## src/rtl/contador_ciclos.sv

```systemverilog
// Counts completed interval-timer expiries, owns the timer's clear line,
// and closes a production batch with a one-cycle pulse after META intervals.
module contador_ciclos #(
  parameter int unsigned META      = 10,
  parameter int unsigned WIDTH     = 16,
  parameter int unsigned REARM_LEN = 2
) (
  input  logic             clk,
  input  logic             rst_n,
  input  logic             start,
  input  logic             stop,
  input  logic             clr_cnt,
  input  logic             tmr_done,
  output logic             tmr_clr,
  output logic [WIDTH-1:0] ciclos,
  output logic             running,
  output logic             lote_ok
);

  localparam int unsigned      ARM_W    = (REARM_LEN > 2) ? $clog2(REARM_LEN) : 1;
  localparam logic [ARM_W-1:0] ARM_LOAD = ARM_W'(REARM_LEN - 1);
  localparam logic [ARM_W-1:0] ARM_ONE  = ARM_W'(1);
  localparam logic [WIDTH-1:0] META_V   = WIDTH'(META);
  localparam logic [WIDTH-1:0] CNT_ONE  = WIDTH'(1);

  typedef enum logic [1:0] {
    IDLE = 2'd0,
    ARM  = 2'd1,
    WAIT = 2'd2,
    FULL = 2'd3
  } state_t;

  state_t           state;
  logic [ARM_W-1:0] arm_cnt;
  logic             tmr_done_q;
  logic             first_wait;
  logic [WIDTH-1:0] ciclos_inc;
  logic             expiry;

  // ciclos stays below META before an increment, so the sum never wraps
  assign ciclos_inc = ciclos + CNT_ONE;
  // The first WAIT cycle may still see a stale expiry from before the re-arm
  assign expiry     = (state == WAIT) && tmr_done_q && !first_wait;

  always_ff @(posedge clk) begin
    if (!rst_n) begin
      state      <= IDLE;
      tmr_clr    <= 1'b1;
      ciclos     <= '0;
      running    <= 1'b0;
      lote_ok    <= 1'b0;
      tmr_done_q <= 1'b0;
      arm_cnt    <= '0;
      first_wait <= 1'b0;
    end else begin
      tmr_done_q <= tmr_done;
      lote_ok    <= 1'b0;
      first_wait <= 1'b0;

      if (stop) begin
        state   <= IDLE;
        tmr_clr <= 1'b1;
        running <= 1'b0;
      end else begin
        case (state)
          IDLE: begin
            if (clr_cnt) ciclos <= '0;
            if (start) begin
              state   <= ARM;
              arm_cnt <= ARM_LOAD;
            end
          end

          // Timer held cleared for REARM_LEN cycles, then released
          ARM: begin
            if (clr_cnt) ciclos <= '0;
            if (arm_cnt == '0) begin
              state      <= WAIT;
              tmr_clr    <= 1'b0;
              running    <= 1'b1;
              first_wait <= 1'b1;
            end else begin
              arm_cnt <= arm_cnt - ARM_ONE;
            end
          end

          WAIT: begin
            if (expiry) begin
              tmr_clr <= 1'b1;
              running <= 1'b0;
              if (clr_cnt) begin
                ciclos  <= '0;
                state   <= ARM;
                arm_cnt <= ARM_LOAD;
              end else if (ciclos_inc == META_V) begin
                ciclos  <= ciclos_inc;
                lote_ok <= 1'b1;
                state   <= FULL;
              end else begin
                ciclos  <= ciclos_inc;
                state   <= ARM;
                arm_cnt <= ARM_LOAD;
              end
            end else if (clr_cnt) begin
              ciclos <= '0;
            end
          end

          FULL: begin
            if (clr_cnt) begin
              ciclos <= '0;
            end else if (start) begin
              ciclos  <= '0;
              state   <= ARM;
              arm_cnt <= ARM_LOAD;
            end
          end

          default: begin
            state   <= IDLE;
            tmr_clr <= 1'b1;
            running <= 1'b0;
          end
        endcase
      end
    end
  end

endmodule

```

## config.mk

```make
export PLATFORM = asap7
export DESIGN_NAME = contador_ciclos
export DESIGN_NICKNAME = d
export VERILOG_FILES = /design/src/rtl/contador_ciclos.sv
export SDC_FILE = /design/constraint.sdc
export NUM_CORES = 1
export LEC_CHECK = 0
export BUFFER_PORTS_ARGS = -buffer_cell BUFx2_ASAP7_75t_R
export CORE_AREA = 1 1 7.4 7.6
export CORNER = WC
export CTS_CLUSTER_DIAMETER = 8
export DETAILED_ROUTE_END_ITERATION = 16
export DIE_AREA = 0 0 8.4 8.6
export PLACE_DENSITY_LB_ADDON = 0.1
export SYNTH_ARGS = -nofsm -noshare
export SYNTH_HDL_FRONTEND = slang
export SYNTH_SLANG_ARGS = --single-unit
```

## constraint.sdc

```tcl
# times in ps, capacitances in fF
create_clock -name clk -period 740 [get_ports clk]
set_input_delay 37 -clock clk [delete_from_list [all_inputs] [get_ports clk]]
set_output_delay 37 -clock clk [all_outputs]
set_load 2 [all_outputs]
```

Yosys cells after proc, flatten, opt, wreduce, memory -nomap -nowiden
Index checks and enable logic that the tools add are counted.
Widths: inputs -> output; s select.
{"block": "totals", "inputBits": 6, "register_bits": 24, "out_inout_bits": 19}
{"block": "classes", "eq_ne": 9, "n_addsub": 2, "mux": 28, "bitwise": 5, "n_reduce_logical": 13}
{"op": "$mux 16", "count": 5}
{"op": "$pmux 16 s3", "count": 1}
{"op": "$add 16x1->16 const B", "count": 1}
{"op": "$eq 16x4->1 const B", "count": 1}
{"op": "$mux 1", "count": 12}
{"op": "$mux 2", "count": 6}
{"op": "$pmux 2 s4", "count": 1}
{"op": "$ne 2x2->1 const B", "count": 3}
{"op": "$ne 3x3->1 const B", "count": 2}
{"op": "$reduce_and 3->1", "count": 2}
{"op": "$not 1->1", "count": 5}
{"op": "$reduce_or 5->1", "count": 1}
{"op": "$eq 2x2->1 const B", "count": 2}
{"op": "$pmux 1 s2", "count": 2}
{"op": "$pmux 1 s4", "count": 1}
{"op": "$reduce_and 4->1", "count": 1}
{"op": "$reduce_or 2->1", "count": 2}
{"op": "$reduce_or 3->1", "count": 1}
{"op": "$eq 2x1->1 const B", "count": 1}
{"op": "$logic_and 1x1->1", "count": 2}
{"op": "$logic_not 2->1", "count": 1}
{"op": "$reduce_and 2->1", "count": 1}
{"op": "$reduce_bool 2->1", "count": 1}
{"op": "$logic_not 1->1", "count": 1}
{"op": "$sub 1x1->1 const B", "count": 1}

Logic depth before layout (Yosys ltp)
Gate-level depths: netlist (run 1).
{"block": "logic_depth", "ltp_word": 6, "ltp_mapped": 9}

Worst setup path before layout (run 1)
Ideal clock, no wire load.
{"block": "synth_timing", "kind": "flip-flop to flip-flop", "startpoint": "register ciclos[0]", "endpoint": "register arm_cnt", "n_path_buf": 2, "slack_ps": 178.5, "setup_time_ps": 30.0, "arrival_ps": 531.5, "t_required_ps": 710.0, "stages_incl_launch_ff": 10, "synth_period_minus_slack_ps": 561.5, "cell_sequence": "DFFHQNx1 > BUFx6f > OR5x1 > OR4x1 > BUFx6f > OR3x1 > XNOR2x1 > AND5x1 > OR5x1 > NAND2x2"}
{"block": "synth_between", "elab_chain_len": 4}
{"item": "start, declared", "line": "15", "text": "output logic [WIDTH-1:0] ciclos,"}
{"item": "start signal, assigned", "line": "96", "text": "ciclos <= ciclos_inc;"}
{"item": "start signal, assigned", "line": "100", "text": "ciclos <= ciclos_inc;"}
{"item": "$add 16x1->16", "line": "41", "text": "assign ciclos_inc = ciclos + CNT_ONE;"}
{"item": "$eq 16x4->1", "line": "95", "text": "end else if (ciclos_inc == META_V) begin"}
{"item": "$ne 3x3->1 (no line)"}
{"item": "$reduce_and 4->1 (no line)"}
{"item": "end signal, assigned", "line": "83", "text": "arm_cnt <= arm_cnt - ARM_ONE;"}
{"item": "end, declared", "line": "34", "text": "logic [ARM_W-1:0] arm_cnt;"}
No other way between the ends.
A chain may end at the register's enable or synchronous reset.

Worst setup path after layout (run 1)
Same ends and word-level chain as after synthesis.

==> results of run 1 <==
[cells in the mapped netlist (3+ instances only)]
master    count  share of area, %
OR3x1        15               6.1
NAND2x1      11               4.5
AND4x1        3               1.4
AOI21x1       4               2.2
BUFx2        11               3.7
INVx1        27               5.5
OA21x2        9               4.3
AND3x1       12               4.9
AO21x1       17               6.9
OR4x1         6               2.8
AND2x2        9               3.7
NOR2x1       15               6.1
DFFHQNx1     24                33
OR2x2         4               1.6
OAI21x1       3               1.6
[routing by layer]
| metal | vias up | share of wire (%) | GRT usage, % | wire length, um |
|---|---|---|---|---|
| M1 | 666 | - | - | - |
| M2 | 876 | 37 | 15.2 | 142 |
| M3 | 72 | 53 | 14.2 | 199 |
| M4 | 18 | 6.3 | 1.78 | 24 |
| M5 | 0 | 3.7 | 2.57 | 14 |
| M6 | 0 | 0 | 0 | 0 |
| M7 | - | 0 | 0 | 0 |
[final cells by class]
| cell class | instances | area [sq um] |
|---|---|---|
| inverters | 27 | 1.18 |
| fillers | 257 | 17.3 |
| flip-flops and latches | 24 | 7.00 |
| clock inverters | 1 | 0.0729 |
| repair buffers | 26 | 1.90 |
| well taps | 48 | 1.40 |
| clock buffers | 3 | 0.219 |
| multi-input cells | 125 | 12.2 |
[registers in the layout (all words and copies together), names as in the netlist]
| signal | count |
|---|---|
| tmr_done_q | 1 |
| first_wait | 1 |
| state | 2 |
| running | 1 |
| lote_ok | 1 |
| arm_cnt | 1 |
| ciclos | 16 |
| tmr_clr | 1 |
[stage by stage]
step,total power [uW],utilization [%],hold slack (ps),instances
detailed placement,38.1,57.1,72.6,248
finish,50.3,58.2,5.40,254
global placement,38.0,57.1,72.3,248
global route,51.8,58.2,3.66,254
floorplan,37.2,-,46.6,189
CTS,50.5,58.0,3.36,253
[report_power, final]
group          leakage, uW  internal [uW]  total [uW]  switching [uW]
clock              0.00389           3.79        13.3            9.53
combinational        0.249           2.45        5.75            3.06
sequential          0.0619           30.6        31.2           0.598
[cell families after synthesis]
group	synth area share, %
AOI/OAI and AO/OA	19.2
xor gates and xnor gates	3.05
buffers and inverters	10.6
DFF	32.5
and+or+nand+nor	34.7
[worst paths after layout]
path | from | to | slack [ps] | cells past startpoint
hold / removal | rst_n | ciclos[11]$_SDFFE_PN0P_ | 5 | 2
setup / recovery | ciclos[0]$_SDFFE_PN0P_ | arm_cnt$_SDFFE_PN0P_ | 131 | 7
hold reg to reg | tmr_clr$_SDFFE_PP1P_ | tmr_clr$_SDFFE_PP1P_ | 77 | 1
setup reg to reg | ciclos[0]$_SDFFE_PN0P_ | arm_cnt$_SDFFE_PN0P_ | 131 | 7
==> flow_summary.json, run 1 <==
{
  "cts_htree_levels": 1,
  "critPathKind": "reg -> reg",
  "synthArstFlopShare_pct": 0,
  "slew_violations": 0,
  "worst-path-buf-inv": 0,
  "die_h_um": 8.60,
  "finalCritPeriodShare_pct": 82.3,
  "layout_common_cells": "29 x BUFx2, 27 x INVx1, 24 x DFFHQNx1",
  "grt_pass1_wl_um": 658,
  "cp_cell_sequence": "OR5x1 -> OR4x1 -> OR3x1 -> XNOR2x1 -> AND5x1 -> OR5x1 -> NAND2x2",
  "finalSetupViolCount": 0,
  "cts_tree": "done",
  "antennaDiodeCount": 0,
  "dieArea_sq_um": 72.2,
  "grtUsageTotal_pct": 6.97,
  "worstPathArrival_ps": 664,
  "synth_cells": 189,
  "drtAntennaViolNets": 0,
  "fmax_mhz": 1640,
  "numClockSinks": 24,
  "hold_viol": 0,
  "layout_commonest_cell": "BUFx2",
  "clock_skew_ps": 8.33,
  "fin_tns_setup_ps": 0,
  "cp_top_family": "simple AND/OR/NAND/NOR gates",
  "syn-num-nets": 195,
  "finalCriticalPeriod_ps": 609,
  "numCtsBuffers": 3,
  "min_path_type": "in -> reg",
  "core_area_sq_um": 41.3,
  "cp_common_cell": "OR5x1",
  "clkTransAtPathRegs_ps": 69,
  "avgSynthCellArea_sq_um": 0.114,
  "wl_per_cell_um": 1.49,
  "fp-row-count": 24,
  "synth_area_sq_um": 21.5,
  "grt_pass1_vias": 1505,
  "endpoint_kind": "flop",
  "setup_slack_ps": 131,
  "cpPeakStageDelay_ps": 131,
  "cts_root_buf": "BUFx2",
  "dr.pass1.iters": 3,
  "outcome": "finished clean",
  "port_buffers": 24,
  "grt-ovfl-total": 0,
  "post_cts_resize_count": 0,
  "clk_latency_ps": 75,
  "postRouteWirelength_um": 379,
  "vias": 1632,
  "synth-main-ff-cell": "DFFHQNx1",
  "ir_drop_uv": 490,
  "dp_slack_ps": 143,
  "drv_cap": 0,
  "final_area_sq_um": 24.0,
  "design.portCount": 25,
  "drtIter0Drc": 6,
  "synth-seq-area-share_pct": 32.5,
  "place_congestion": 0.481,
  "post-route-drc-count": 0,
  "relSlewSlack_pct": 54.5,
  "die_x_um": 8.40,
  "critPathSlowestCell": "DFFHQNx1",
  "ys.warnings.count": 1,
  "power.leakage_uw": 0.315,
  "grt_max_degree": 15,
  "ctsHoldBuffers": 1,
  "fin_nets": 213,
  "placed_cell_area_sq_um": 23.6,
  "cts_setup_buffers": 0,
  "dp_hpwl_um": 298,
  "ys_types": 27,
  "vias_per_cell": 6.43,
  "crit_path_max_fanout": 9,
  "area_delta_synth_final_pct": 11.6,
  "drive_gt1_share_pct": 28.2,
  "worst_pin_slew_ps": 145,
  "required_ps": 795,
  "grt_setup_unrepaired": "false",
  "powerDensity_mw_per_mm2": 2090,
  "cts_buffer_depth": 2,
  "start_util_pct": 52.1,
  "ys_ff_latch": 24,
  "start_kind": "flop"
}
No activity file was read; power rests on OpenSTA's default activity.
==> run 2, diff against run 1 <==
--- a/config.mk
+++ b/config.mk
@@ -5,12 +5,13 @@
 export SDC_FILE = /design/constraint.sdc
 export NUM_CORES = 1
 export LEC_CHECK = 0
+export ABC_AREA = 1
 export BUFFER_PORTS_ARGS = -buffer_cell BUFx2_ASAP7_75t_R
-export CORE_AREA = 1 1 7.4 7.6
+export CORE_AREA = 1 1 7.8 8
 export CORNER = WC
 export CTS_CLUSTER_DIAMETER = 8
 export DETAILED_ROUTE_END_ITERATION = 16
-export DIE_AREA = 0 0 8.4 8.6
+export DIE_AREA = 0 0 8.8 9
 export PLACE_DENSITY_LB_ADDON = 0.1
 export SYNTH_ARGS = -nofsm -noshare
 export SYNTH_HDL_FRONTEND = slang
==> constraint.sdc (replaced) <==
# times in ps, capacitances in fF
create_clock -name clk -period 583 [get_ports clk]
set_input_delay 29.15 -clock clk [delete_from_list [all_inputs] [get_ports clk]]
set_output_delay 29.15 -clock clk [all_outputs]
set_load 2 [all_outputs]
==> flow_summary.json, run 2 <==
{
  "outcome": "finished clean",
  "synth-main-ff-cell": "DFFHQNx1",
  "core_area_sq_um": 45.6,
  "port_buffers": 24,
  "ys_ff_latch": 24,
  "dieArea_sq_um": 79.2,
  "layoutNonFillerInstCount": 282,
  "worst-path-stages": 9,
  "ir_drop_uv": 749,
  "drive_gt1_share_pct": 31.9,
  "utilization_pct": 60.4,
  "cts_root_buf": "BUFx2",
  "cp_top_family": "simple AND/OR/NAND/NOR gates",
  "grt_pass1_vias": 1631,
  "start_util_pct": 53.6,
  "wl_per_cell_um": 1.43,
  "dp_slack_ps": 125,
  "critPathSlowestCell": "DFFHQNx1",
  "synth-seq-area-share_pct": 28.7,
  "clock_skew_ps": 9.01,
  "die_x_um": 8.80,
  "wl_m3_um": 208,
  "powerDensity_mw_per_mm2": 2410,
  "worst_pin_slew_ps": 123,
  "min_path_type": "in -> reg",
  "synthArstFlopShare_pct": 0,
  "finalPower_uw": 66.2,
  "fmax_mhz": 2110,
  "numClockSinks": 24,
  "synth_top_cells_by_area": "DFFHQNx1 29%, NOR2x1 9.7%, AND2x2 6.8%",
  "yosysTopAreaCellShare_pct": 28.7,
  "cp_cell_sequence": "NOR2x2 -> NAND3x2 -> NOR2x1 -> NAND2x1 -> XOR2x1 -> NOR2x1 -> AOI21x1 -> OAI21x1 -> NOR2x2",
  "start_kind": "flop",
  "power.leakage_uw": 0.353,
  "clk_latency_ps": 75,
  "synth_top_cell_by_area": "DFFHQNx1",
  "finalCriticalPeriod_ps": 474,
  "drv_cap": 0,
  "rr_worst_depth": 9,
  "required_ps": 635,
  "crit_path_max_fanout": 7,
  "postRouteWirelength_um": 404,
  "placedCellCount": 276,
  "place_congestion": 0.505,
  "synth_area_sq_um": 24.4,
  "finalCritPeriodShare_pct": 81.3,
  "fin_nets": 239,
  "vias_per_cell": 5.82,
  "synth_cells": 210,
  "wl_m4_um": 27,
  "fin_tns_setup_ps": 0,
  "post-route-drc-count": 0,
  "dr.pass1.iters": 2,
  "cts_setup_buffers": 0,
  "setup_slack_ps": 109,
  "slew_violations": 0,
  "wl_m2_um": 154,
  "design.portCount": 25,
  "final-seq-area_sq_um": 7.00,
  "endpoint_kind": "flop",
  "critPathKind": "reg -> reg",
  "hold_viol": 0,
  "layout_commonest_cell": "INVx1",
  "die_h_um": 9,
  "grt_pass1_wl_um": 695,
  "grt_setup_unrepaired": "false",
  "antennaDiodeCount": 0,
  "synth_most_common_cell": "INVx1",
  "cts_buffer_depth": 2,
  "multi_input_area_sq_um": 15.0,
  "layout_common_cells": "37 x INVx1, 29 x BUFx2, 27 x NOR2x1",
  "largest_register": "ciclos",
  "worstHoldPathCells": 3,
  "drtAntennaViolNets": 0,
  "cts_tree": "done",
  "vias": 1641,
  "finalSetupViolCount": 0,
  "grt_max_degree": 19,
  "syn-num-nets": 216,
  "largest_reg_flops": 16,
  "ys.warnings.count": 1,
  "dp_hpwl_um": 332,
  "yosys-top-cells-count": "37 x INVx1, 27 x NOR2x1, 24 x DFFHQNx1",
  "fp-row-count": 25,
  "grt-ovfl-total": 0,
  "avgSynthCellArea_sq_um": 0.116,
  "area_delta_synth_final_pct": 12.6,
  "numCtsBuffers": 3,
  "fillCellCount": 267,
  "grtUsageTotal_pct": 6.94,
  "drtIter0Drc": 20,
  "clkTransAtPathRegs_ps": 68,
  "cpPeakStageDelay_ps": 115,
  "cts_htree_levels": 1,
  "worst-path-buf-inv": 0,
  "ys_types": 27,
  "top_regs": "ciclos (16), state (2)",
  "relSlewSlack_pct": 61.6,
  "worstPathArrival_ps": 526
}
[run 2: per-layer routing]
metal	track usage (%)	share of wire, %	vias to the layer above
M5	2.31	3.5	0
M1	-	-	697
M7	0	0	-
M2	14.5	38	856
M4	1.67	6.7	18
M6	0	0	0
M3	15.0	51	70
[run 2: final cells by class]
cell class	instances	area share (%)
timing repair buffer	26	6.89
clock buffer	4	1.22
sequential	24	25.5
tap	50	5.30
multi-input combinational	138	54.6
inverter	40	6.57
[run 2: worst register-to-register path: stages (launching register included)]
cell,delay [ps]
DFFHQNx1,115
NOR2x2,55
NAND3x2,63
NOR2x1,41
NAND2x1,30
XOR2x1,41
NOR2x1,34
AOI21x1,30
OAI21x1,26
NOR2x2,18
[run 2: report_power, final]
group,internal (uW),total (uW),switching (uW)
sequential,38.9,39.7,0.690
clock,6.60,18.4,11.8
combinational,3.17,8.14,4.68
[run 2: path summary, 6_finish.rpt]
path | start | endpoint | slack (ps)
worst max register to register | ciclos[1]$_SDFFE_PN0P_ | arm_cnt$_SDFFE_PN0P_ | 109
worst min-delay path | stop | first_wait$_SDFF_PP0_ | 4
worst min register to register | tmr_clr$_SDFFE_PP1P_ | tmr_clr$_SDFFE_PP1P_ | 76
worst max-delay path | ciclos[1]$_SDFFE_PN0P_ | arm_cnt$_SDFFE_PN0P_ | 109
[run 2: logic make-up (layout without fill, tap and decap cells)]
family | Yosys count | in the layout | share of synthesized area (%)
compound gates | 46 | 46 | 20.6
simple gates | 89 | 89 | 38.7
flops | 24 | 24 | 28.7
xor+xnor | 3 | 3 | 2.09
buf+inv | 48 | 70 | 9.91
[run 2: through the flow]
stage | hold slack (ps) | area, sq um
after floorplan | 38.8 | 24.4
after global placement | 64.7 | 27.0
after detailed placement | 64.9 | 27.0
after CTS | 2.14 | 27.5
after global routing | 1.81 | 27.5
final | 4.09 | 27.5
[run 2: what timing repair did]
item | 4_1_cts | 5_1_grt
hold endpoints to repair | 1 | 0
hold buffers | 2 | 0
gates resized for setup | 0 | 0
==> run 3, diff against run 2 <==
--- a/config.mk
+++ b/config.mk
@@ -5,13 +5,13 @@
 export SDC_FILE = /design/constraint.sdc
 export NUM_CORES = 1
 export LEC_CHECK = 0
-export ABC_AREA = 1
+export ABC_AREA = 0
 export BUFFER_PORTS_ARGS = -buffer_cell BUFx2_ASAP7_75t_R
-export CORE_AREA = 1 1 7.8 8
+export CORE_AREA = 1 1 7.6 7.8
 export CORNER = WC
 export CTS_CLUSTER_DIAMETER = 8
 export DETAILED_ROUTE_END_ITERATION = 16
-export DIE_AREA = 0 0 8.8 9
+export DIE_AREA = 0 0 8.6 8.8
 export PLACE_DENSITY_LB_ADDON = 0.1
 export SYNTH_ARGS = -nofsm -noshare
 export SYNTH_HDL_FRONTEND = slang
==> constraint.sdc (replaced) <==
# times in ps, capacitances in fF
create_clock -name clk -period 390 [get_ports clk]
set_input_delay 19.5 -clock clk [delete_from_list [all_inputs] [get_ports clk]]
set_output_delay 19.5 -clock clk [all_outputs]
set_load 2 [all_outputs]
==> flow_summary.json, run 3 (synthesized netlist as in run 1, its figures left out) <==
{
  "outcome": "finished, violations left",
  "violations": "negative setup slack",
  "grtUsageTotal_pct": 8.17,
  "dp_hpwl_um": 357,
  "worst_pin_slew_ps": 128,
  "drtAntennaViolNets": 0,
  "cts_tree": "done",
  "start_kind": "flop",
  "fmax_mhz": 1960,
  "fin_nets": 267,
  "clock_skew_ps": 8.21,
  "top_regs": "ciclos (16), state (2)",
  "drtIter0Drc": 10,
  "die_h_um": 8.80,
  "post-route-drc-count": 0,
  "cp_common_cell": "OR5x1",
  "required_ps": 446,
  "worstPathArrival_ps": 566,
  "fin_tns_setup_ps": -1069,
  "power.leakage_uw": 0.420,
  "setup_slack_ps": -121,
  "antennaDiodeCount": 0,
  "cp_cell_sequence": "OR5x1 -> OR4x1 -> OR3x1 -> AO21x1 -> AND5x2 -> OR5x1 -> NAND2x2",
  "utilization_pct": 67.9,
  "dr.pass1.iters": 2,
  "numClockSinks": 24,
  "min_path_type": "in -> reg",
  "cts_buffer_depth": 2,
  "cts_htree_levels": 1,
  "placedCellCount": 290,
  "critPathKind": "reg -> reg",
  "finalCriticalPeriod_ps": 511,
  "grt_pass1_wl_um": 809,
  "layout_common_cells": "72 x BUFx2, 26 x INVx1, 24 x DFFHQNx1",
  "placed_cell_area_sq_um": 27.0,
  "drv_cap": 0,
  "numCtsBuffers": 3,
  "area_delta_synth_final_pct": 33.7,
  "powerDensity_mw_per_mm2": 3430,
  "grt_pass1_vias": 1837,
  "dieArea_sq_um": 75.7,
  "ir_drop_uv": 954,
  "cts_root_buf": "BUFx2",
  "slew_violations": 0,
  "finalCritPeriodShare_pct": 131,
  "postRouteWirelength_um": 465,
  "endpoint_kind": "flop",
  "grt-ovfl-total": 0,
  "cpPeakStageDelay_ps": 92,
  "finalPower_uw": 98.8,
  "vias": 1891,
  "grt_setup_unrepaired": "true",
  "fp-row-count": 24,
  "start_util_pct": 50.8,
  "crit_path_max_fanout": 4,
  "relSlewSlack_pct": 59.9,
  "core_area_sq_um": 42.3,
  "die_x_um": 8.60,
  "critPathSlowestCell": "DFFHQNx1",
  "design.portCount": 25,
  "port_buffers": 24,
  "finalSetupViolCount": 19,
  "fillCellCount": 265,
  "clk_latency_ps": 76,
  "largest_reg_flops": 16,
  "hold_viol": 0,
  "vias_per_cell": 6.14,
  "final_area_sq_um": 28.8,
  "place_congestion": 0.507,
  "drive_gt1_share_pct": 45.4,
  "clkTransAtPathRegs_ps": 68,
  "largest_register": "ciclos",
  "layoutNonFillerInstCount": 308,
  "grt_max_degree": 15,
  "wl_per_cell_um": 1.51,
  "layout_commonest_cell": "BUFx2"
}
[run 3: cell types whose count changed in the layout (fill, tap and decap cells not counted), sizes merged, moves of 6 or more]
| cell | before | now |
|---|---|---|
| BUF | 30 | 82 |
| NOR2 | 34 | 15 |
| OR3 | 0 | 15 |
| AND2 | 21 | 9 |
| INV | 40 | 28 |
| OAI21 | 11 | 3 |
| OA21 | 2 | 9 |
| NAND2 | 18 | 12 |
| OR4 | 0 | 6 |
[run 3: layout make-up]
cell class / instances / area, sq um / area share (%)
multi-input combinational: 126 / 12.7 / 44.3
sequential: 24 / 7.00 / 24.3
timing repair buffer: 79 / 6.14 / 21.3
tap: 48 / 1.40 / 4.87
inverter: 27 / 1.20 / 4.16
clock buffer: 3 / 0.219 / 0.760
clock inverter: 1 / 0.0729 / 0.253
[run 3: per-layer routing]
| layer | part of all wire (%) | wire length, um | vias up | global-route usage (%) |
|---|---|---|---|---|
| M7 | 0 | 0 | - | 0 |
| M6 | 0 | 0 | 0 | 0 |
| M5 | 2.8 | 13 | 0 | 2.24 |
| M4 | 6.7 | 31 | 17 | 1.98 |
| M3 | 52 | 240 | 89 | 17.9 |
| M2 | 38 | 179 | 1010 | 17.1 |
| M1 | - | - | 775 | - |
[run 3: worst max-delay path: cells and delay by family, from the launching register on]
family	cells	cell delay, ps
DFF	1	92
AOI/OAI and AO/OA	1	35
and+or+nand+nor	6	364
[run 3: path summary, 6_finish.rpt]
| check | startpoint | end | slack (ps) | cells after the start |
|---|---|---|---|---|
| worst max register to register | ciclos[2]$_SDFFE_PN0P_ | arm_cnt$_SDFFE_PN0P_ | -121 | 7 |
| worst min-delay path | rst_n | ciclos[11]$_SDFFE_PN0P_ | 13 | 3 |
| worst max-delay path | ciclos[2]$_SDFFE_PN0P_ | arm_cnt$_SDFFE_PN0P_ | -121 | 7 |
| worst min register to register | tmr_clr$_SDFFE_PP1P_ | tmr_clr$_SDFFE_PP1P_ | 81 | 1 |
[run 3: stage by stage]
step	hold WS, ps	setup slack [ps]
finish	13.0	-121
global route	9.52	-127
CTS	11.4	-120
detailed placement	55.0	-122
global placement	54.8	-116
floorplan	29.1	-168
[run 3: what timing repair did]
| action | in CTS | in global routing |
|---|---|---|
| setup buffers | 7 | 3 |
| gates cloned | 1 | 0 |
| pin swaps | 18 | 7 |
| hold endpoints to repair | 13 | 0 |
| hold buffers | 5 | 0 |
| resized for setup | 12 | 1 |
| setup endpoints to repair | 19 | 19 |
[run 3: where the power goes]
part | switching (uW) | internal, uW
clock network | 18.2 | 7.19
logic | 7.31 | 6.98
registers | 0.708 | 58.0
